`config.mk`:
```
export PLATFORM = asap7
export DESIGN_NAME = vec_unit_arbiter
export DESIGN_NICKNAME = d
export VERILOG_FILES = /design/src/rtl/vec_unit_arbiter.sv
export SDC_FILE = /design/constraint.sdc
export NUM_CORES = 1
export LEC_CHECK = 0
export BUFFER_PORTS_ARGS = -buffer_cell BUFx2_ASAP7_75t_R
export CAP_MARGIN = 20
export CORE_ASPECT_RATIO = 0.5
export CORE_UTILIZATION = 49
export CORNER = BC
export CTS_CLUSTER_DIAMETER = 50
export CTS_CLUSTER_SIZE = 16
export DETAILED_ROUTE_END_ITERATION = 8
export GPL_TIMING_DRIVEN = 0
export PLACE_DENSITY = 0.83
export SKIP_CTS_REPAIR_TIMING = 1
export SYNTH_ARGS = -nofsm -noshare
export SYNTH_HDL_FRONTEND = slang
export SYNTH_SLANG_ARGS = --single-unit
export TNS_END_PERCENT = 5
```
`constraint.sdc`:
```
# times in ps, capacitances in fF
create_clock -name i_clk -period 340 [get_ports i_clk]
set_clock_uncertainty 20 [all_clocks]
set_input_delay 34 -clock i_clk [delete_from_list [all_inputs] [get_ports i_clk]]
set_output_delay 34 -clock i_clk [all_outputs]
set_load 1 [all_outputs]
```
`src/rtl/vec_unit_arbiter.sv`:
```
`timescale 1ns/1ps
// vec_unit_arbiter
// Round-robin arbiter that shares one fixed-latency vector unit between
// NUM_REQ requesters and routes each result back, tagged with its requester id.
//
// Ports
//   i_clk, i_rst_n          clock (rising edge), async active-low reset
//   i_req_valid/o_req_ready per-requester handshake; o_req_ready is one-hot
//   i_req_x/y/z             packed operands, requester k at [k*DATA_W +: DATA_W]
//   i_hold                  suppresses new grants, in-flight ops still drain
//   o_op_valid, o_op_x/y/z  registered operands issued to the shared unit
//   i_res_x/y/z             shared unit result, LATENCY cycles after o_op_valid
//   o_res_valid, o_res_id,
//   o_res_x/y/z             registered, routed result
//   o_inflight              issued but not yet returned op count
module vec_unit_arbiter #(
  parameter int NUM_REQ = 4,
  parameter int LATENCY = 7,
  parameter int DATA_W  = 27,
  localparam int ID_W   = $clog2(NUM_REQ),
  localparam int IF_W   = $clog2(LATENCY + 2) + 1
) (
  input  logic                      i_clk,
  input  logic                      i_rst_n,
  input  logic [NUM_REQ-1:0]        i_req_valid,
  output logic [NUM_REQ-1:0]        o_req_ready,
  input  logic [NUM_REQ*DATA_W-1:0] i_req_x,
  input  logic [NUM_REQ*DATA_W-1:0] i_req_y,
  input  logic [NUM_REQ*DATA_W-1:0] i_req_z,
  input  logic                      i_hold,
  output logic                      o_op_valid,
  output logic [DATA_W-1:0]         o_op_x,
  output logic [DATA_W-1:0]         o_op_y,
  output logic [DATA_W-1:0]         o_op_z,
  input  logic [DATA_W-1:0]         i_res_x,
  input  logic [DATA_W-1:0]         i_res_y,
  input  logic [DATA_W-1:0]         i_res_z,
  output logic                      o_res_valid,
  output logic [ID_W-1:0]           o_res_id,
  output logic [DATA_W-1:0]         o_res_x,
  output logic [DATA_W-1:0]         o_res_y,
  output logic [DATA_W-1:0]         o_res_z,
  output logic [IF_W-1:0]           o_inflight
);

  logic [ID_W-1:0]              r_rr_ptr;
  // Tag pipe: stage 0 is the o_op_valid cycle, stage LATENCY is the cycle
  // in which i_res_* carries that op's result.
  logic [LATENCY:0]             r_tag_v;
  logic [LATENCY:0][ID_W-1:0]   r_tag_id;
  logic [DATA_W-1:0]            r_op_x, r_op_y, r_op_z;
  logic                         r_res_valid;
  logic [ID_W-1:0]              r_res_id;
  logic [DATA_W-1:0]            r_res_x, r_res_y, r_res_z;
  logic [IF_W-1:0]              r_inflight;

  logic [NUM_REQ-1:0]           w_grant;
  logic [ID_W-1:0]              w_grant_idx;
  logic                         w_hs;
  logic                         w_tail_v;
  logic [DATA_W-1:0]            w_sel_x, w_sel_y, w_sel_z;
  logic [ID_W:0]                w_sum;
  logic [ID_W-1:0]              w_cand;

  // Search from rr_ptr upward with wrap; the first valid requester wins.
  always_comb begin
    w_grant     = '0;
    w_grant_idx = '0;
    w_hs        = 1'b0;
    w_sum       = '0;
    w_cand      = '0;
    for (int unsigned i = 0; i < NUM_REQ; i++) begin
      w_sum = {1'b0, r_rr_ptr} + (ID_W+1)'(i);
      if (w_sum >= (ID_W+1)'(NUM_REQ))
        w_sum = w_sum - (ID_W+1)'(NUM_REQ);
      w_cand = w_sum[ID_W-1:0];
      if (!w_hs && i_req_valid[w_cand]) begin
        w_hs            = 1'b1;
        w_grant[w_cand] = 1'b1;
        w_grant_idx     = w_cand;
      end
    end
    if (i_hold || !i_rst_n) begin
      w_grant     = '0;
      w_grant_idx = '0;
      w_hs        = 1'b0;
    end
  end

  always_comb begin
    w_sel_x = '0;
    w_sel_y = '0;
    w_sel_z = '0;
    for (int unsigned k = 0; k < NUM_REQ; k++) begin
      if (w_grant[k]) begin
        w_sel_x = i_req_x[k*DATA_W +: DATA_W];
        w_sel_y = i_req_y[k*DATA_W +: DATA_W];
        w_sel_z = i_req_z[k*DATA_W +: DATA_W];
      end
    end
  end

  assign w_tail_v = r_tag_v[LATENCY];

  always_ff @(posedge i_clk or negedge i_rst_n) begin
    if (!i_rst_n) begin
      r_rr_ptr    <= '0;
      r_tag_v     <= '0;
      r_tag_id    <= '0;
      r_op_x      <= '0;
      r_op_y      <= '0;
      r_op_z      <= '0;
      r_res_valid <= 1'b0;
      r_res_id    <= '0;
      r_res_x     <= '0;
      r_res_y     <= '0;
      r_res_z     <= '0;
      r_inflight  <= '0;
    end else begin
      r_tag_v  <= {r_tag_v[LATENCY-1:0], w_hs};
      r_tag_id <= {r_tag_id[LATENCY-1:0], w_grant_idx};

      if (w_hs) begin
        r_rr_ptr <= (w_grant_idx == ID_W'(NUM_REQ - 1)) ? '0 : w_grant_idx + 1'b1;
        r_op_x   <= w_sel_x;
        r_op_y   <= w_sel_y;
        r_op_z   <= w_sel_z;
      end

      r_res_valid <= w_tail_v;
      if (w_tail_v) begin
        r_res_id <= r_tag_id[LATENCY];
        r_res_x  <= i_res_x;
        r_res_y  <= i_res_y;
        r_res_z  <= i_res_z;
      end

      // Retire on the edge that raises o_res_valid, so a continuous stream
      // settles at LATENCY+1 outstanding ops.
      case ({w_hs, w_tail_v})
        2'b10:   r_inflight <= r_inflight + 1'b1;
        2'b01:   r_inflight <= r_inflight - 1'b1;
        default: r_inflight <= r_inflight;
      endcase
    end
  end

  assign o_req_ready = w_grant;
  assign o_op_valid  = r_tag_v[0];
  assign o_op_x      = r_op_x;
  assign o_op_y      = r_op_y;
  assign o_op_z      = r_op_z;
  assign o_res_valid = r_res_valid;
  assign o_res_id    = r_res_id;
  assign o_res_x     = r_res_x;
  assign o_res_y     = r_res_y;
  assign o_res_z     = r_res_z;
  assign o_inflight  = r_inflight;

endmodule

```
`asap7_excerpts/config.mk`:
```
# Excerpt of asap7/config.mk
# A value set with ?= is a default, which the design's own settings replace.
export DONT_USE_CELLS          = *x1p*_ASAP7* *xp*_ASAP7*
export DONT_USE_CELLS          += SDF* ICG*
export PLACE_DENSITY ?= 0.60
export MIN_ROUTING_LAYER       ?= M2
export MIN_CLK_ROUTING_LAYER   ?= M4
export MAX_ROUTING_LAYER       ?= M7
```
`asap7_excerpts/tech.lef`:
```
# Excerpt of asap7/lef/asap7_tech_1x_201209.lef
LAYER M1
  TYPE ROUTING ;
  DIRECTION VERTICAL ;
  PITCH 0.036 ;
  WIDTH 0.018 ;
END M1
LAYER M2
  TYPE ROUTING ;
  DIRECTION HORIZONTAL ;
  WIDTH 0.018 ;
  PITCH 0.045 0.036 ;
END M2
LAYER M3
  TYPE ROUTING ;
  DIRECTION VERTICAL ;
  PITCH 0.036 ;
  WIDTH 0.018 ;
END M3
LAYER M4
  TYPE ROUTING ;
  DIRECTION HORIZONTAL ;
  PITCH 0.048 ;
  WIDTH 0.024 ;
END M4
LAYER M5
  TYPE ROUTING ;
  DIRECTION VERTICAL ;
  PITCH 0.048 ;
  WIDTH 0.024 ;
END M5
LAYER M6
  TYPE ROUTING ;
  DIRECTION HORIZONTAL ;
  PITCH 0.064 ;
  WIDTH 0.032 ;
END M6
LAYER M7
  TYPE ROUTING ;
  DIRECTION VERTICAL ;
  PITCH 0.064 ;
  WIDTH 0.032 ;
  TYPE ROUTING ;
  DIRECTION VERTICAL ;
END M7
# Excerpt of asap7/lef/asap7sc7p5t_28_R_1x_220121a.lef
SITE asap7sc7p5t
  CLASS CORE ;
  SIZE 0.054 BY 0.270 ;
END asap7sc7p5t
```
`asap7_excerpts/setRC.tcl`:
```
# Excerpt of asap7/setRC.tcl
# kohm/um and fF/um, for estimates until the routed wires are extracted.
set_layer_rc -layer M2 -resistance 4.62311E-02 -capacitance 1.84542E-01
set_layer_rc -layer M3 -resistance 3.63251E-02 -capacitance 1.53955E-01
set_layer_rc -layer M4 -resistance 2.03083E-02 -capacitance 1.89434E-01
set_layer_rc -layer M5 -resistance 1.93005E-02 -capacitance 1.71593E-01
set_layer_rc -layer M6 -resistance 1.18619E-02 -capacitance 1.76146E-01
set_layer_rc -layer M7 -resistance 1.25311E-02 -capacitance 1.47030E-01
set_wire_rc -signal -resistance 3.23151E-02 -capacitance 1.73323E-01
set_wire_rc -clock -resistance 5.13971E-02 -capacitance 1.44549E-01
```
`asap7_excerpts/cells.lib`:
```
/* Parts of the Liberty data used for synthesis and timing (excerpt, values as in the source). It
   holds, for a selection of cell families, the type with the most total area after synthesis (run
   1). Some cells of the worst setup path after layout (run 1) are included. Delay tables are given
   for some arcs of that path. The other tables are samples, cut to their first index points. Units
   and nominal conditions, the same in each file, are given once. Other cells, attributes and tables
   are omitted. */
/* asap7/lib/NLDM/asap7sc7p5t_AO_RVT_FF_nldm_211120.lib.gz */
library (asap7sc7p5t_AO_RVT_FF_nldm_211120) {
  delay_model : table_lookup;
  capacitive_load_unit (1,ff);
  leakage_power_unit : "1pW";
  time_unit : "1ps";
  voltage_unit : "1V";
  input_threshold_pct_fall : 50;
  input_threshold_pct_rise : 50;
  nom_temperature : 0;
  nom_voltage : 0.77;
  output_threshold_pct_fall : 50;
  output_threshold_pct_rise : 50;
  slew_lower_threshold_pct_fall : 10;
  slew_lower_threshold_pct_rise : 10;
  slew_upper_threshold_pct_fall : 90;
  slew_upper_threshold_pct_rise : 90;
  operating_conditions (PVT_0P77V_0C) {
    process : 1;
    temperature : 0;
    voltage : 0.77;
  }
  lu_table_template (delay_template_7x7_x1) {
    variable_1 : input_net_transition;
    variable_2 : total_output_net_capacitance;
  }
  cell (AO21x1_ASAP7_75t_R) {
    area : 0.08748;
    leakage_power () {
      value : 82.0151;
    }
    pin (Y) {
      direction : output;
      function : "(A1 * A2) + (B)";
      timing () {
        related_pin : "A1";
        timing_sense : positive_unate;
        timing_type : combinational;
        cell_fall (delay_template_7x7_x1) {
          index_1 ("5, 10, 20, 40, 80, 160, 320");
          index_2 ("0.72, 1.44, 2.88, 5.76, 11.52, 23.04, 46.08");
          values ( \
            "14.2571, 16.4411, 20.2241, 27.1479, 40.5492, 67.1766, 120.356", \
            "15.7496, 17.9323, 21.7202, 28.649, 42.0583, 68.6894, 121.87", \
            "18.6259, 20.8265, 24.6215, 31.5558, 44.9752, 71.6158, 124.8", \
            "22.8343, 25.0844, 28.9883, 36.0342, 49.4996, 76.1285, 129.303", \
            "28.8652, 31.261, 35.103, 42.2648, 55.7363, 82.5066, 135.692", \
            "37.7409, 40.306, 44.4185, 51.5643, 65.0574, 91.8543, 145.171", \
            "51.3679, 54.197, 58.655, 65.942, 79.5256, 106.239, 159.547" \
          );
        }
      }
    }
    pin (A1) {
      direction : input;
      capacitance : 0.620008;
    }
    pin (A2) {
      direction : input;
      capacitance : 0.634173;
    }
    pin (B) {
      direction : input;
      capacitance : 0.634463;
    }
  }
}
/* asap7/lib/NLDM/asap7sc7p5t_INVBUF_RVT_FF_nldm_220122.lib.gz */
library (asap7sc7p5t_INVBUF_RVT_FF_nldm_211120) {
  lu_table_template (delay_template_7x7_x1) {
    variable_1 : input_net_transition;
    variable_2 : total_output_net_capacitance;
  }
  cell (BUFx2_ASAP7_75t_R) {
    area : 0.0729;
    pin (Y) {
      direction : output;
      function : "A";
      timing () {
        related_pin : "A";
        timing_sense : positive_unate;
        timing_type : combinational;
        cell_rise (delay_template_7x7_x1) {
          index_1 ("5, 10, 20, 40, 80, 160, 320");
          index_2 ("1.44, 2.88, 5.76, 11.52, 23.04, 46.08, 92.16");
          values ( \
            "12.833, 15.1458, 19.2469, 27.0069, 42.2618, 72.6543, 133.354", \
            "14.375, 16.6819, 20.7855, 28.5441, 43.7948, 74.1835, 134.892", \
            "17.1077, 19.4002, 23.4934, 31.2509, 46.5124, 76.8973, 137.61", \
            "20.8177, 23.184, 27.2907, 35.1222, 50.3904, 80.7705, 141.482", \
            "25.6039, 28.1015, 32.3042, 40.0777, 55.4388, 85.8452, 146.558", \
            "31.6728, 34.398, 38.8072, 46.5747, 61.8341, 92.0182, 152.527", \
            "38.4882, 41.6179, 46.4592, 54.3858, 69.8277, 100.137, 160.306" \
          );
        }
      }
    }
    pin (A) {
      direction : input;
      capacitance : 0.577042;
    }
  }
}
/* asap7/lib/NLDM/asap7sc7p5t_OA_RVT_FF_nldm_211120.lib.gz */
library (asap7sc7p5t_OA_RVT_FF_nldm_211120) {
  cell (OA21x2_ASAP7_75t_R) {
    area : 0.10206;
    leakage_power () {
      value : 118.393;
    }
    pin (Y) {
      direction : output;
      function : "(A1 * B) + (A2 * B)";
    }
    pin (A1) {
      direction : input;
      capacitance : 0.618357;
    }
    pin (A2) {
      direction : input;
      capacitance : 0.64849;
    }
    pin (B) {
      direction : input;
      capacitance : 0.636321;
    }
  }
}
/* asap7/lib/NLDM/asap7sc7p5t_SEQ_RVT_FF_nldm_220123.lib */
library (asap7sc7p5t_SEQ_RVT_FF_nldm_220123) {
  lu_table_template (delay_template_7x7) {
    variable_1 : input_net_transition;
    variable_2 : total_output_net_capacitance;
  }
  power_lut_template (passive_power_template_7x1) {
    variable_1 : input_transition_time;
  }
  cell (DFFASRHQNx1_ASAP7_75t_R) {
    area : 0.37908;
    leakage_power () {
      value : 190.671;
    }
    pin (QN) {
      direction : output;
      function : "IQN";
      timing () {
        related_pin : "CLK";
        timing_sense : non_unate;
        timing_type : rising_edge;
        cell_fall (delay_template_7x7) {
          index_1 ("5, 10, 20, 40, 80, 160, 320");
          index_2 ("0.72, 1.44, 2.88, 5.76, 11.52, 23.04, 46.08");
          values ( \
            "36.5224, 40.4407, 46.7566, 56.3899, 71.9257, 99.6584, 153.253", \
            "38.0546, 41.9779, 48.2945, 57.9249, 73.4601, 101.169, 154.744", \
            "40.8568, 44.7739, 51.0991, 60.73, 76.2625, 103.966, 157.508", \
            "45.0069, 48.9207, 55.2367, 64.8754, 80.4174, 108.155, 161.747", \
            "50.5199, 54.4289, 60.7485, 70.3828, 85.9414, 113.695, 167.257", \
            "57.7569, 61.6462, 67.9493, 77.5765, 93.1119, 120.851, 174.49", \
            "66.8251, 70.6945, 76.9778, 86.5942, 102.135, 129.85, 183.41" \
          );
        }
      }
    }
    pin (CLK) {
      direction : input;
      capacitance : 0.503152;
      internal_power () {
        when : "(!D * !RESETN * !SETN * !QN)";
        rise_power (passive_power_template_7x1) {
          index_1 ("5, 10");
          values ( \
            "0.3345, 0.32966" \
          );
        }
      }
    }
    pin (D) {
      direction : input;
      capacitance : 0.623429;
    }
    pin (RESETN) {
      direction : input;
      capacitance : 0.802909;
    }
    pin (SETN) {
      direction : input;
      capacitance : 1.16446;
    }
    ff (IQN,IQNN) {
      clear : "!SETN";
      clocked_on : "CLK";
      next_state : "!D";
      preset : "!RESETN";
    }
  }
}
```
## Yosys cells after proc, flatten, opt, wreduce, memory -nomap -nowiden

Index checks and enable logic that the tools add are counted.

- Reductions and logical operators: 13
- Order comparisons: 12
- $add $sub $neg: 10
- Eq/ne operators: 3
- Muxes and demuxes: 49
- Bitwise gates (word level): 3

Operators with widths:

| cell | number |
|---|---|
| 27-bit 2-to-1 mux | 12 |
| 2-bit 2-to-1 mux | 10 |
| 4-bit 2-to-1 mux | 5 |
| 1-bit 2-to-1 mux | 13 |
| 2-bit by 3-bit < comparator with 1-bit output, second input constant | 4 |
| 4-bit OR | 3 |
| 5-bit case mux with 2 select lines | 1 |
| 3-bit >= comparator, second input constant | 3 |
| 1-bit binary-select mux with 2-bit select | 4 |
| 1-bit demux with 2-bit select | 4 |
| 2-bit by 1-bit >= comparator with 1-bit output, second input constant | 4 |
| 2-bit by 1-bit subtractor with 2-bit output, second input constant | 4 |
| 1-bit logical AND | 7 |
| 2-bit by 2-bit adder with 3-bit output, second input constant | 2 |
| 5-bit by 1-bit adder with 5-bit output, second input constant | 1 |
| 5-bit by 1-bit subtractor with 5-bit output, second input constant | 1 |
| 2-bit equality test, second input constant | 2 |
| 1-bit logical NOT | 4 |
| 2-bit by 1-bit adder with 3-bit output, second input constant | 1 |
| 2-bit by 3-bit >= comparator with 1-bit output, second input constant | 1 |
| 2-bit by 1-bit adder with 2-bit output, second input constant | 1 |
| 2-bit by 1-bit equality test with 1-bit output, second input constant | 1 |
| 2-bit nonzero test | 1 |
| 1-bit logical OR | 1 |

- Bits in registers: 196

## Logic depth before layout (Yosys ltp)

Gate-level depths: netlist (run 1).

- Depth in word-level cells: 19
- Mapped depth: 12
- Depth with buffers taken out: 10

## Least setup slack after synthesis (run 1)

Ideal clock, no wire load.

- Kind: input -> register
- From: input port i_req_valid[1]
- To: register r_inflight[3] (netlist: o_inflight[3])
- Path buffers: 2
- Slack: 23.3 ps
- Stages: 12
- Library setup time: 14.7 ps
- Arrival time: 282.0 ps
- Cells stage by stage: OR2x2 -> OR3x1 -> NAND2x1 -> BUFx2 -> BUFx2 -> AND2x2 -> FAx1 -> INVx1 -> FAx1 -> AND3x1 -> AO21x1 -> XNOR2x2

- Cells in the longest elaborated chain, start to end: 15

Ends and longest elaborated chain:

| element | RTL line | source |
|---|---|---|
| start, declared | 25 | `input logic [NUM_REQ-1:0] i_req_valid,` |
| 1-bit binary-select mux with 2-bit select | 77 | `if (!w_hs && i_req_valid[w_cand]) begin` |
| 1-bit 2-to-1 mux (not written as such) | 77 |  |
| 1-bit 2-to-1 mux | 77 |  |
| 1-bit logical NOT | 77 |  |
| 1-bit logical AND | 77 |  |
| 1-bit 2-to-1 mux | 77 |  |
| 1-bit logical NOT | 77 |  |
| 1-bit logical AND | 77 |  |
| 1-bit 2-to-1 mux | 77 |  |
| 1-bit logical NOT | 77 |  |
| 1-bit logical AND | 77 |  |
| 1-bit 2-to-1 mux * | 77 |  |
| 1-bit 2-to-1 mux * | 83 | `if (i_hold \|\| !i_rst_n) begin` |
| 2-bit by 1-bit equality test with 1-bit output or 2-bit equality test (tied branches) | 140 | `case ({w_hs, w_tail_v})` |
| 5-bit case mux with 2 select lines or 2-bit nonzero test (tied branches) | n/a |  |
| end signal, assigned | 141 | `2'b10: r_inflight <= r_inflight + 1'b1;` |
| end signal, assigned | 142 | `2'b01: r_inflight <= r_inflight - 1'b1;` |
| end signal, assigned | 143 | `default: r_inflight <= r_inflight;` |
| end, declared | 55 | `logic [IF_W-1:0] r_inflight;` |

Every way passes the cells marked *; elsewhere a longest branch is shown, timed or not. The select of a mux whose other input is x is not followed.
A chain may end at the register's enable or synchronous reset.

## Worst setup path in the final report (run 1)

- From: register r_rr_ptr[0]
- To: output port o_req_ready[0]

- Cells in the longest elaborated chain, start to end: 15

Ends and longest elaborated chain:

| element | RTL line | source |
|---|---|---|
| start, declared | 46 | `logic [ID_W-1:0] r_rr_ptr;` |
| start signal, assigned | 124 | `r_rr_ptr <= (w_grant_idx == ID_W'(NUM_REQ - 1)) ? '0 : w_grant_idx + 1'b1;` |
| parallel branches: the longest is 13 deep, another holds 2-bit by 1-bit adder with 3-bit output | n/a |  |
| 4-bit 2-to-1 mux * | 77 |  |
| 4-bit 2-to-1 mux * | 83 |  |
| end, declared | 26 | `output logic [NUM_REQ-1:0] o_req_ready,` |

Mark *: on every way between the ends. The select of a mux whose other input is x is not followed.

## Cells and area after synthesis (run 1), for the excerpt's cell types

Cells by type:

| cell | number | total area (sq um) |
|---|---|---|
| DFFASRHQNx1 | 196 | 74.300 |
| AO21x1 | 167 | 14.609 |
| OA21x2 | 88 | 8.981 |
| BUFx2 | 89 | 6.488 |
| other types (25) | 575 | 52.692 |
| total | 1115 | 157.070 |

## Cell delays on the worst setup path of the routed design (run 1)

Loads are pin plus wire capacitance. Wire resistance can move a delay away from a plain table lookup.

- Kind: register -> output
- Clock arrival at the launching flip-flop: 57.8 ps

Arc by arc:

| cell | pins | edges | input wire delay (ps) | slew at the input (ps) | load (fF) | cell delay (ps) | output arrival (ps) |
|---|---|---|---|---|---|---|---|
| DFFASRHQNx1 | CLK to QN | rise to fall | 0.0 | 11.4 | 1.34 | 41.8 | 99.6 |
| BUFx6f | A to Y | fall to fall | 0.0 | 18.3 | 6.89 | 17.5 | 117.2 |
| AO21x1 | A1 to Y | fall to fall | 1.4 | 11.1 | 0.58 | 15.6 | 134.2 |
| OA211x2 | C to Y | fall to fall | 0.0 | 7.0 | 1.04 | 26.9 | 161.2 |
| AOI211x1 | B to Y | fall to rise | 0.1 | 10.0 | 6.93 | 33.6 | 194.9 |
| AND2x2 | B to Y | rise to rise | 0.4 | 67.5 | 4.10 | 29.6 | 224.8 |
| BUFx2 | A to Y | rise to rise | 0.2 | 17.9 | 8.56 | 25.9 | 250.9 |
| BUFx2 | A to Y | rise to rise | 2.1 | 30.6 | 1.22 | 18.7 | 271.7 |

- Arrival time: 271.8 ps
- Data required time: 286.0 ps
- Slack: 14.2 ps

==> results.md, run 1 <==
- Slew margin rel.: between 60% and 70%
- Crit path cell chain: BUFx6f > AO21x1 > OA211x2 > AOI211x1 > AND2x2 > BUFx2 > BUFx2
- IO Port Bufs: 586
- Area growth syn-to-layout: 60.4%
- Clock transition at path regs: 14 ps
- Critical Path Sink Type: output port
- Post-Route WL: 5.82 mm
- FF+latch count, synth: a little under 200
- Startpoint types: register
- Placed cell areas: ~210 sq um
- Final cell count without fillers: 2,472
- Via count: between 15,000 and 20,000
- Remaining Overflow, GRT: 0
- Avg Cell Area, Syn: ~0.14 sq um
- Pwr dens: between 10,000 and 15,000 nW/um^2
- 1st-pass router iterations: 5
- Endpoints failing hold: about 140
- Leakage power: roughly 130 nW
- # DRC: 0
- Avg WL per Cell: approximately 2.4 microns
- Post-Route Utilization: between 80% and 90%
- Fin crit period: between 300 and 400 ps
- Final setup viols: 0
- Post-synthesis cell count: around 1,100
- RSZ-0062 raised after global routing: false
- DP Wirelength: between 4 and 5 mm
- CTS tree: done
- Seq/Total Area, Yosys: between 40% and 50%
- Clock Path Buffers: 2
- Failing checks: negative hold slack
- Initial core utilization: between 50% and 60%
- F_max: around 3000 MHz
- Syn Std Cell Area: about 160 sq um
- Worst-Skew Late Latency: roughly 60 ps
- Library cells used by synthesis: 29
- Antenna-violating nets left: 0
- Row Count: 46
- Placer congestion estimate: roughly 0.64
- Io pins: approximately 600
- Initial DRC count: 475
- Most frequent cells in the layout: 1,089 x BUFx2, 200 x INVx1, 196 x DFFASRHQNx1, 196 x TIEHIx1, 167 x AO21x1
- R2R depth: 10
- Ys Warns: 1
- Area leader, netlist: DFFASRHQNx1
- Ant diodes: 0
- Maximum vdd drop: 5.14 mV
- Critical-path maximum fanout: 10
- Slew at the pin closest to its max-slew limit: roughly 120 ps
- Cell family with most CP delay: compound AO/OA/AOI/OAI gates
- R2r setup slk: roughly 44 ps
- Worst Path Required: approximately 290 ps
- DR vias/cell: 6.94
- Synth top area share: between 40% and 50%
- Worst reg2reg endpoint: o_op_x[23]
- Vias in the first global route: between 10,000 and 15,000
- Largest net degree at the start of global routing: 77
- Sink Count: between 150 and 200
- Post-route cell area: ~250 sq um
- Die height: approximately 15 microns
- Area of the die: 401 sq um
- Crit Reg-Reg Startpoint: r_rr_ptr[0]
- Total global-route track usage: between 10% and 20%
- Critical path class: register to output port
- Max-cap violation count: 0
- Hold slack: -51.8 ps
- Inst Count DP: between 2,000 and 2,500
- Crit path arrival time: 272 ps
- Die X: ~27 microns
- Worst path slowest cell: DFFASRHQNx1
- Core area: roughly 310 sq um
- Global-route wire length before repair: 7.31 mm
- Final period util: roughly 96%
- Nets@finish: 2,757
- Levels on crit path: 7
- Delay of the slowest critical-path stage: roughly 42 ps
- Status: complete, but fails checks
- Root Buffer: BUFx8
- Top post-synthesis cells by area: DFFASRHQNx1 47%, AO21x1 9.3%, OA21x2 5.7%, INVx1 5.6%, AND2x2 4.8%
- Hold WC Path Type: input port to asynchronous set/reset pin
- Worst Path Buf+Inv: 3
- Commonest non-fill, non-tap cell in the layout: BUFx2
- CP most frequent cell: BUFx2
- Share of layout cells above drive strength 1: 61.9%
- CTS Buf Count: 17
- Slew Limit Fails: 0
- H-Tree Depth: 4
==> metrics by stage <==
| stage | power [mW] | setup WS [ps] | TNS (ps) | hold slack (ps) |
|---|---|---|---|---|
| after floorplan | 1.61 | 23.3 | 0 | -2.90 |
| after global placement | 1.97 | -305 | -18524 | 10.9 |
| after detailed placement | 1.97 | -135 | -2367 | 11.1 |
| after CTS | 2.85 | -78.9 | -282 | -36.9 |
| after global routing | 3.13 | 7.01 | 0 | -49.1 |
| final | 3.05 | 14.2 | 0 | -51.8 |
==> state kept, by name, indices dropped and copies added, names as in the netlist <==
name and flops:
o_inflight 5, o_op_x 27, o_op_y 27, o_op_z 27, o_res_id 2, o_res_valid 1, o_res_x 27, o_res_y 27
o_res_z 27, r_rr_ptr 2, r_tag_id 16, r_tag_v 8
==> cell families after synthesis <==
family | after synthesis | synth area share, %
buffers and inverters | 301 | 10.9
adders and majority gates | 2 | 0.260
AOI/OAI and AO/OA | 427 | 30.8
xor gates and xnor gates | 4 | 0.408
DFF | 196 | 47.3
other | 1 | 0.0278
and+or+nand+nor | 184 | 10.3
==> worst max-delay path by stage <==
stage	from	end	slack, ps
finish	r_rr_ptr[0]	o_req_ready[0]	14
global route	r_rr_ptr[0]	o_req_ready[0]	7
CTS	i_rst_n	o_inflight[3]	-79
detailed placement	i_rst_n	o_inflight[3]	-135
global placement	i_rst_n	o_inflight[3]	-305
floorplan	i_req_valid[1]	o_inflight[3]	23
==> synth_stat cells <==
| cell | count |
|---|---|
| BUFx2 | 89 |
| BUFx12f | 1 |
| AO221x1 | 40 |
| AO21x2 | 1 |
| AND3x1 | 81 |
| OAI21x1 | 2 |
| TIEHIx1 | 1 |
| NOR2x1 | 1 |
| AOI211x1 | 1 |
| AND2x4 | 1 |
| AO222x2 | 41 |
| AND5x1 | 1 |
| OA211x2 | 46 |
| OR3x1 | 2 |
| FAx1 | 2 |
| NAND2x1 | 8 |
| OR4x1 | 1 |
| DFFASRHQNx1 | 196 |
| AND2x2 | 87 |
| BUFx6f | 10 |
| OA22x2 | 40 |
| OR2x2 | 1 |
| AO21x1 | 167 |
| OA21x2 | 88 |
| AND3x2 | 1 |
| AOI21x1 | 1 |
| INVx1 | 200 |
| XNOR2x2 | 4 |
| BUFx3 | 1 |
==> per-layer routing <==
| layer | vias to the layer above | global-route usage, % | routed length [microns] |
|---|---|---|---|
| M7 | - | 0 | 0 |
| M6 | 0 | 0 | 0 |
| M5 | 6 | 10.2 | 626 |
| M4 | 562 | 5.93 | 832 |
| M3 | 1765 | 28.3 | 2840 |
| M2 | 8715 | 28.7 | 1520 |
| M1 | 6116 | - | - |
==> where the power goes <==
part,switching (mW),leakage [nW],internal [mW]
clock,0.395,6.56,0.487
sequential,0.0504,22.6,0.879
combinational,0.543,99.5,0.698
total,0.988,129,2.06
==> cell type report <==
class                      instances  area [sq um]
tap                              116          3.38
inverter                         200          8.75
clock buffer                      19          5.45
multi-input combinational        617          65.8
sequential                       196          74.3
clock inverter                    13          2.38
timing repair buffer            1015          75.1
tie                              196          8.57
buffer                           100          8.30
fill                            1392          61.9
Note: power is estimated with default switching activity, not from simulation.
==> inputs of run 2 (changes only) <==
--- a/config.mk
+++ b/config.mk
@@ -14,6 +14,7 @@
 export CTS_CLUSTER_SIZE = 16
 export DETAILED_ROUTE_END_ITERATION = 8
 export GPL_TIMING_DRIVEN = 0
+export MAX_ROUTING_LAYER = M5
 export PLACE_DENSITY = 0.83
 export SKIP_CTS_REPAIR_TIMING = 1
 export SYNTH_ARGS = -nofsm -noshare
==> results.md, run 2 (synthesis gave the netlist of run 1 again) <==
- Status: complete, but fails checks
- Failing checks: negative hold slack
- RSZ-0062 raised after global routing: false
- Final worst-path setup slack: 14.0 ps (-0.155 ps)
- H-Tree Depth: 4 (unchanged)
- Pwr dens: 12,100 nW/um^2 (about the same)
- Most frequent cells in the layout: 1,089 x BUFx2, 200 x INVx1, 196 x DFFASRHQNx1, 196 x TIEHIx1, 167 x AO21x1
- Worst Path Required: 286 ps (about the same)
- Startpoint types: register
- Sink Count: 196 (unchanged)
- Clock transition at path regs: 15 ps (about the same)
- Crit path cell chain: BUFx6f > AO21x1 > OA211x2 > AOI211x1 > AND2x2 > BUFx2 > BUFx2
- Antenna-violating nets left: 0 (unchanged)
- Worst-Skew Late Latency: 59 ps (about the same)
- Post-Route WL: 5.82 mm (about the same)
- Worst path slowest cell: DFFASRHQNx1
- Area growth syn-to-layout: 60.4% (about the same)
- Share of layout cells above drive strength 1: 61.9% (about the same)
- Slew Limit Fails: 0 (unchanged)
- Io pins: 587 (unchanged)
- Crit path arrival time: 272 ps (about the same)
- Post-route cell area: 252 sq um (about the same)
- Fill count: 1,378 (-1.0%)
- DP Wirelength: 4.03 mm (unchanged)
- DR WL M4: 738 microns (-11%)
- CTS Buf Count: 17 (unchanged)
- Critical Path Sink Type: output port
- Remaining Overflow, GRT: 0 (unchanged)
- Final period util: 95.9% (about the same)
- Final setup viols: 0 (unchanged)
- Placer congestion estimate: 0.692 (+8.7%)
- Crit Reg-Reg Startpoint: r_rr_ptr[0]
- Slew margin rel.: 72.5% (+9.5 points)
- Cell family with most CP delay: compound AO/OA/AOI/OAI gates
- R2r setup slk: 44 ps (about the same)
- CTS tree: done
- Global-route wire length before repair: 7.35 mm (+0.47%)
- 1st-pass router iterations: 5 (unchanged)
- Area of the die: 401 sq um (unchanged)
- Pwr Total: 3.05 mW (about the same)
- Delay of the slowest critical-path stage: 42 ps (about the same)
- Die height: 14.7 microns (unchanged)
- Avg WL per Cell: 2.36 microns (+0.11%)
- Nets@finish: 2,756 (-0.036%)
- Ant diodes: 0 (unchanged)
- Endpoints failing hold: 135 (-2.2%)
- WL M2: 1.61 mm (+5.7%)
- Leakage power: 129 nW (about the same)
- F_max: 3070 MHz (about the same)
- Place WS: -135 ps (-0.386 ps)
- Die X: 27.3 microns (unchanged)
- Hold slack: -47.2 ps (+4.52 ps)
- Fin crit period: 326 ps (+0.155 ps)
- Slew at the pin closest to its max-slew limit: 87.9 ps (-30.4 ps)
- Max-cap violation count: 0 (unchanged)
- Commonest non-fill, non-tap cell in the layout: BUFx2
- Initial core utilization: 50.0% (unchanged)
- Worst Path Buf+Inv: 3 (unchanged)
- R2R depth: 10 (unchanged)
- Vias in the first global route: 13,700 (-0.63%)
- Clock Path Buffers: 2 (unchanged)
- Initial DRC count: 471 (-0.84%)
- Maximum vdd drop: 5.14 mV (-0.11%)
- Largest net degree at the start of global routing: 77 (unchanged)
- Routed wl M3: 2.85 mm (+0.49%)
- DR vias/cell: 6.98 (+0.46%)
- Critical path class: register to output port
- CP most frequent cell: BUFx2
- Total global-route track usage: 19.2% (+4.5 points)
- Root Buffer: BUFx8
- Core area: 314 sq um (unchanged)
- Critical-path maximum fanout: 10 (unchanged)
- Via count: 17,200 (+0.42%)
- Placed cell areas: 212 sq um (unchanged)
- Hold WC Path Type: input port to asynchronous set/reset pin
- # DRC: 0 (unchanged)
- Row Count: 46 (unchanged)
- Worst reg2reg endpoint: o_op_x[23]
- IO Port Bufs: 586 (unchanged)
==> run 2: changes by cell type in the layout (fill, tap and decap cells not counted) <==
| cell | previous run | this run |
|---|---|---|
| BUFx3 | 9 | 8 |
==> run 2: worst max-delay path by stage <==
stage                         from        endpoint  cells past startpoint
detailed placement         i_rst_n   o_inflight[3]                     14
finish                 r_rr_ptr[0]  o_req_ready[0]                      7
CTS                        i_rst_n   o_inflight[3]                     14
global placement           i_rst_n   o_inflight[3]                     12
global route           r_rr_ptr[0]  o_req_ready[0]                      7
floorplan           i_req_valid[1]   o_inflight[3]                     12
==> run 2: where the power goes <==
group          switching, mW  internal (mW)  leakage (nW)
Clock                  0.396          0.486          6.56
Combinational          0.543          0.698          99.5
Sequential            0.0506          0.879          22.6
Total                  0.989           2.06           129
==> run 2: metrics by stage <==
step | utilization [%] | cells | setup TNS (ps)
after floorplan | - | 1310 | 0
after global placement | 67.4 | 2012 | -18545
after detailed placement | 67.7 | 2014 | -2399
after CTS | 70.2 | 2046 | -284
after global routing | 80.3 | 2471 | 0
final | 80.3 | 2471 | 0
==> run 2: layer usage <==
layer / up-vias / share of wire [%] / GRT usage, %
M4: 572 / 13 / 4.93
M1: 6114 / - / -
M6: 0 / 0 / -
M2: 8795 / 28 / 29.6
M7: - / 0 / -
M3: 1755 / 49 / 28.7
M5: 0 / 11 / 9.81
==> run 2: final cells by class <==
type                       instances  area, sq um  share of cell area [%]
clock buffer                      19         5.45                    2.16
inverter                         200         8.75                    3.47
tie                              196         8.57                    3.40
multi-input combinational        617         65.8                    26.1
clock inverter                    13         2.38                   0.943
buffer                           100         8.30                    3.29
timing repair buffer            1014         75.0                    29.8
sequential                       196         74.3                    29.5
tap                              116         3.38                    1.34
==> run 2: worst reg2reg max path: cells and delay by family (launching register included) <==
family          cells  stage delay [ps]
buf+inv             4               70
flops               1               42
compound gates      5              121
simple gates        1               30
==> inputs of run 3 (changes only) <==
--- a/config.mk
+++ b/config.mk
@@ -5,17 +5,18 @@
 export SDC_FILE = /design/constraint.sdc
 export NUM_CORES = 1
 export LEC_CHECK = 0
+export ABC_AREA = 1
 export BUFFER_PORTS_ARGS = -buffer_cell BUFx2_ASAP7_75t_R
 export CAP_MARGIN = 20
 export CORE_ASPECT_RATIO = 0.5
-export CORE_UTILIZATION = 49
+export CORE_UTILIZATION = 50
 export CORNER = BC
 export CTS_CLUSTER_DIAMETER = 50
-export CTS_CLUSTER_SIZE = 16
 export DETAILED_ROUTE_END_ITERATION = 8
+export GPL_ROUTABILITY_DRIVEN = 0
 export GPL_TIMING_DRIVEN = 0
 export MAX_ROUTING_LAYER = M5
-export PLACE_DENSITY = 0.83
+export PLACE_DENSITY = 0.82
 export SKIP_CTS_REPAIR_TIMING = 1
 export SYNTH_ARGS = -nofsm -noshare
 export SYNTH_HDL_FRONTEND = slang
==> results.md, run 3 <==
- Status: complete, but fails checks
- Failing checks: negative hold slack, negative setup slack
- CTS Buf Count: 17 (unchanged)
- Final setup viols: 5 (+5)
- Ys Warns: 1 (unchanged)
- Startpoint types: register
- Slew Limit Fails: 0 (unchanged)
- Die height: 15.4 microns (+4.8%)
- Vias in the first global route: 14,200 (+3.1%)
- IO Port Bufs: 586 (unchanged)
- Post-Route Utilization: 79.8% (-0.44 points)
- Syn Std Cell Area: 179 sq um (+14%)
- Top cells by count, synth: 288 x INVx1, 196 x DFFASRHQNx1, 191 x NOR2x1, 171 x AOI21x1
- Worst-Skew Late Latency: 62 ps (+2 ps)
- Fin crit period: 358 ps (+31.8 ps)
- Share of flip-flops with an asynchronous set or reset: 100% (unchanged)
- Critical-path maximum fanout: 10 (unchanged)
- Clock Path Buffers: 2 (unchanged)
- Avg WL per Cell: 2.37 microns (+0.58%)
- Post-Route WL: 6.62 mm (+14%)
- FF+latch count, synth: 196 (unchanged)
- Leakage power: 144 nW (+12%)
- Most frequent cells in the layout: 1,110 x BUFx2, 287 x INVx1, 196 x DFFASRHQNx1, 196 x TIEHIx1, 186 x NOR2x1
- Row Count: 49 (+6.5%)
- DP Wirelength: 4.50 mm (+12%)
- Multi-input combinational cell area: 86.1 sq um (+31%)
- F_max: 2800 MHz (-8.9%)
- Crit Reg-Reg Startpoint: r_rr_ptr[0]
- Avg Cell Area, Syn: 0.131 sq um (-6.7%)
- Final cell count without fillers: 2,793 (+13%)
- Global-route wire length before repair: 7.92 mm (+7.8%)
- Worst reg2reg endpoint: o_inflight[3]
- RSZ-0062 raised after global routing: true
- Worst hold path cell count: 3
- Total global-route track usage: 19.0% (-0.17 points)
- Via count: 18,400 (+6.7%)
- Io pins: 587 (unchanged)
- Pwr dens: 20,300 nW/um^2 (+67%)
- Final worst-path setup slack: -17.7 ps (-31.8 ps)
- Maximum vdd drop: 9.93 mV (+93%)
- CP most frequent cell: BUFx6f
- Seq/Total Area, Yosys: 41.6% (-5.7 points)
- Die X: 28.7 microns (+5.2%)
- Area growth syn-to-layout: 57.7%
- Clock transition at path regs: 13 ps (about the same)
- Pwr Total: 5.71 mW (+87%)
- Hold slack: -34.7 ps (+12.5 ps)
- Hold Crit Endpoint: o_op_z[21]
- Critical path class: register to output port
- Inst Count DP: 2,265 (+12%)
- CTS tree: done
- Core area: 353 sq um (+12%)
- H-Tree Depth: 4 (unchanged)
- CP Launch Point: r_rr_ptr[0]
- Endpoints failing hold: 119 (-12%)
- Count leader, synth: INVx1
- Crit path cell chain: BUFx6f > BUFx6f > XNOR2x2 > OAI21x1 > NAND2x2 > AOI21x1 > AOI21x1 > NAND2x2 > NAND2x1 > INVx2 > BUFx6f > BUFx6f
- Fill count: 1,506 (+9.3%)
- Commonest non-fill, non-tap cell in the layout: BUFx2
- Final period util: 105% (+9.3 points)
- Delay of the slowest critical-path stage: 48 ps (+6 ps)
- Setup_tns: -85.8 ps (-85.8 ps)
- Hold WC Path Type: input port to register
- Nets@finish: 3,071 (+11%)
- 1st-pass router iterations: 4 (-1)
- Slew at the pin closest to its max-slew limit: 215 ps (+127 ps)
- R2R depth: 15 (+5)
- FF/Latch Area: 74.3 sq um (unchanged)
- Post-synthesis cell count: 1,359 (+22%)
- Root Buffer: BUFx8
- Dominant synthesized flop cell: DFFASRHQNx1
- Share of layout cells above drive strength 1: 49.0% (-13 points)
- Largest net degree at the start of global routing: 75 (-2.6%)
- HP Start: i_req_z[102]
- Sink Count: 196 (unchanged)
- Initial DRC count: 270 (-43%)
- # DRC: 0 (unchanged)
- R2r setup slk: -17 ps (-61 ps)
- Ant diodes: 0 (unchanged)
- Remaining Overflow, GRT: 0 (unchanged)
- Library cells used by synthesis: 25 (-14%)
- Worst path slowest cell: DFFASRHQNx1
- Critical Path Sink Type: output port
- Max-cap violation count: 0 (unchanged)
- Worst Path Required: 286 ps (about the same)
- DR vias/cell: 6.58 (-5.6%)
- Area leader, netlist: DFFASRHQNx1
- Area of the die: 441 sq um (+10%)
- Initial core utilization: 50.6% (+0.57 points)
- Antenna-violating nets left: 0 (unchanged)
- Crit path arrival time: 304 ps (+32 ps)
- Top post-synthesis cells by area: DFFASRHQNx1 42%, AOI21x1 11%, NOR2x1 9.4%, INVx1 7.1%, NAND3x1 7.0%
- Synth top area share: 41.6% (-5.7 points)
- Slew margin rel.: 32.9% (-40 points)
-- run 3: layout make-up --
class	instances	area share, %
sequential	196	26.4
multi-input combinational	791	30.6
inverter	293	4.60
clock buffer	18	1.97
buffer	78	2.29
clock inverter	14	1.41
timing repair buffer	1084	28.5
tap	123	1.27
tie	196	3.04
-- run 3: how the worst max path moves through the flow --
stage / endpoint / slack [ps] / cells past startpoint
CTS: o_req_ready[1] / -62 / 12
detailed placement: o_inflight[3] / -22 / 15
global placement: o_inflight[3] / -237 / 10
global route: o_req_ready[3] / -30 / 13
floorplan: o_inflight[3] / 4 / 15
finish: o_req_ready[2] / -18 / 12
-- run 3: metal layers --
metal  routed length, microns  vias to the layer above  share of wire (%)  GRT usage (%)
M4                        857                      612                 13           4.39
M5                        750                        0                 11           9.56
M2                       1830                     9329                 28           31.0
M7                          0                        -                  0              -
M6                          0                        0                  0              -
M1                          -                     6598                  -              -
M3                       3180                     1851                 48           27.6
-- run 3: cell families (layout without fill, tap and decap cells) --
logic type	count (synthesis)	count (layout)	share of synthesized area [%]
flip-flops	196	196	41.6
AO/OA/AOI/OAI	356	356	22.5
other	1	196	0.0245
buffers and inverters	372	1487	10.7
XOR/XNOR	5	5	0.449
adder cells (fa/ha/maj)	2	2	0.229
AND/OR/NAND/NOR	427	428	24.5
-- run 3: power by group --
| part | total (mW) | internal, mW | leakage [nW] | switching [mW] |
|---|---|---|---|---|
| registers | 1.57 | 1.33 | 22.6 | 0.237 |
| clock network | 0.970 | 0.516 | 7.29 | 0.454 |
| logic | 3.17 | 1.42 | 115 | 1.75 |
-- run 3: worst max-delay path, delay by kind of cell (launching register included) --
family | cells | cell delay (ps)
compound gates | 3 | 40
xor+xnor | 1 | 26
buf+inv | 5 | 75
flops | 1 | 48
simple gates | 3 | 45
-- run 3: per-stage QoR --
stage               hold slack (ps)  setup WS (ps)  area (sq um)
floorplan                     -2.90           4.36           187
global placement               11.0           -237           233
detailed placement             11.1          -21.5           234
CTS                           -41.1          -61.8           244
global route                  -37.7          -29.8           282
finish                        -34.7          -17.7           282
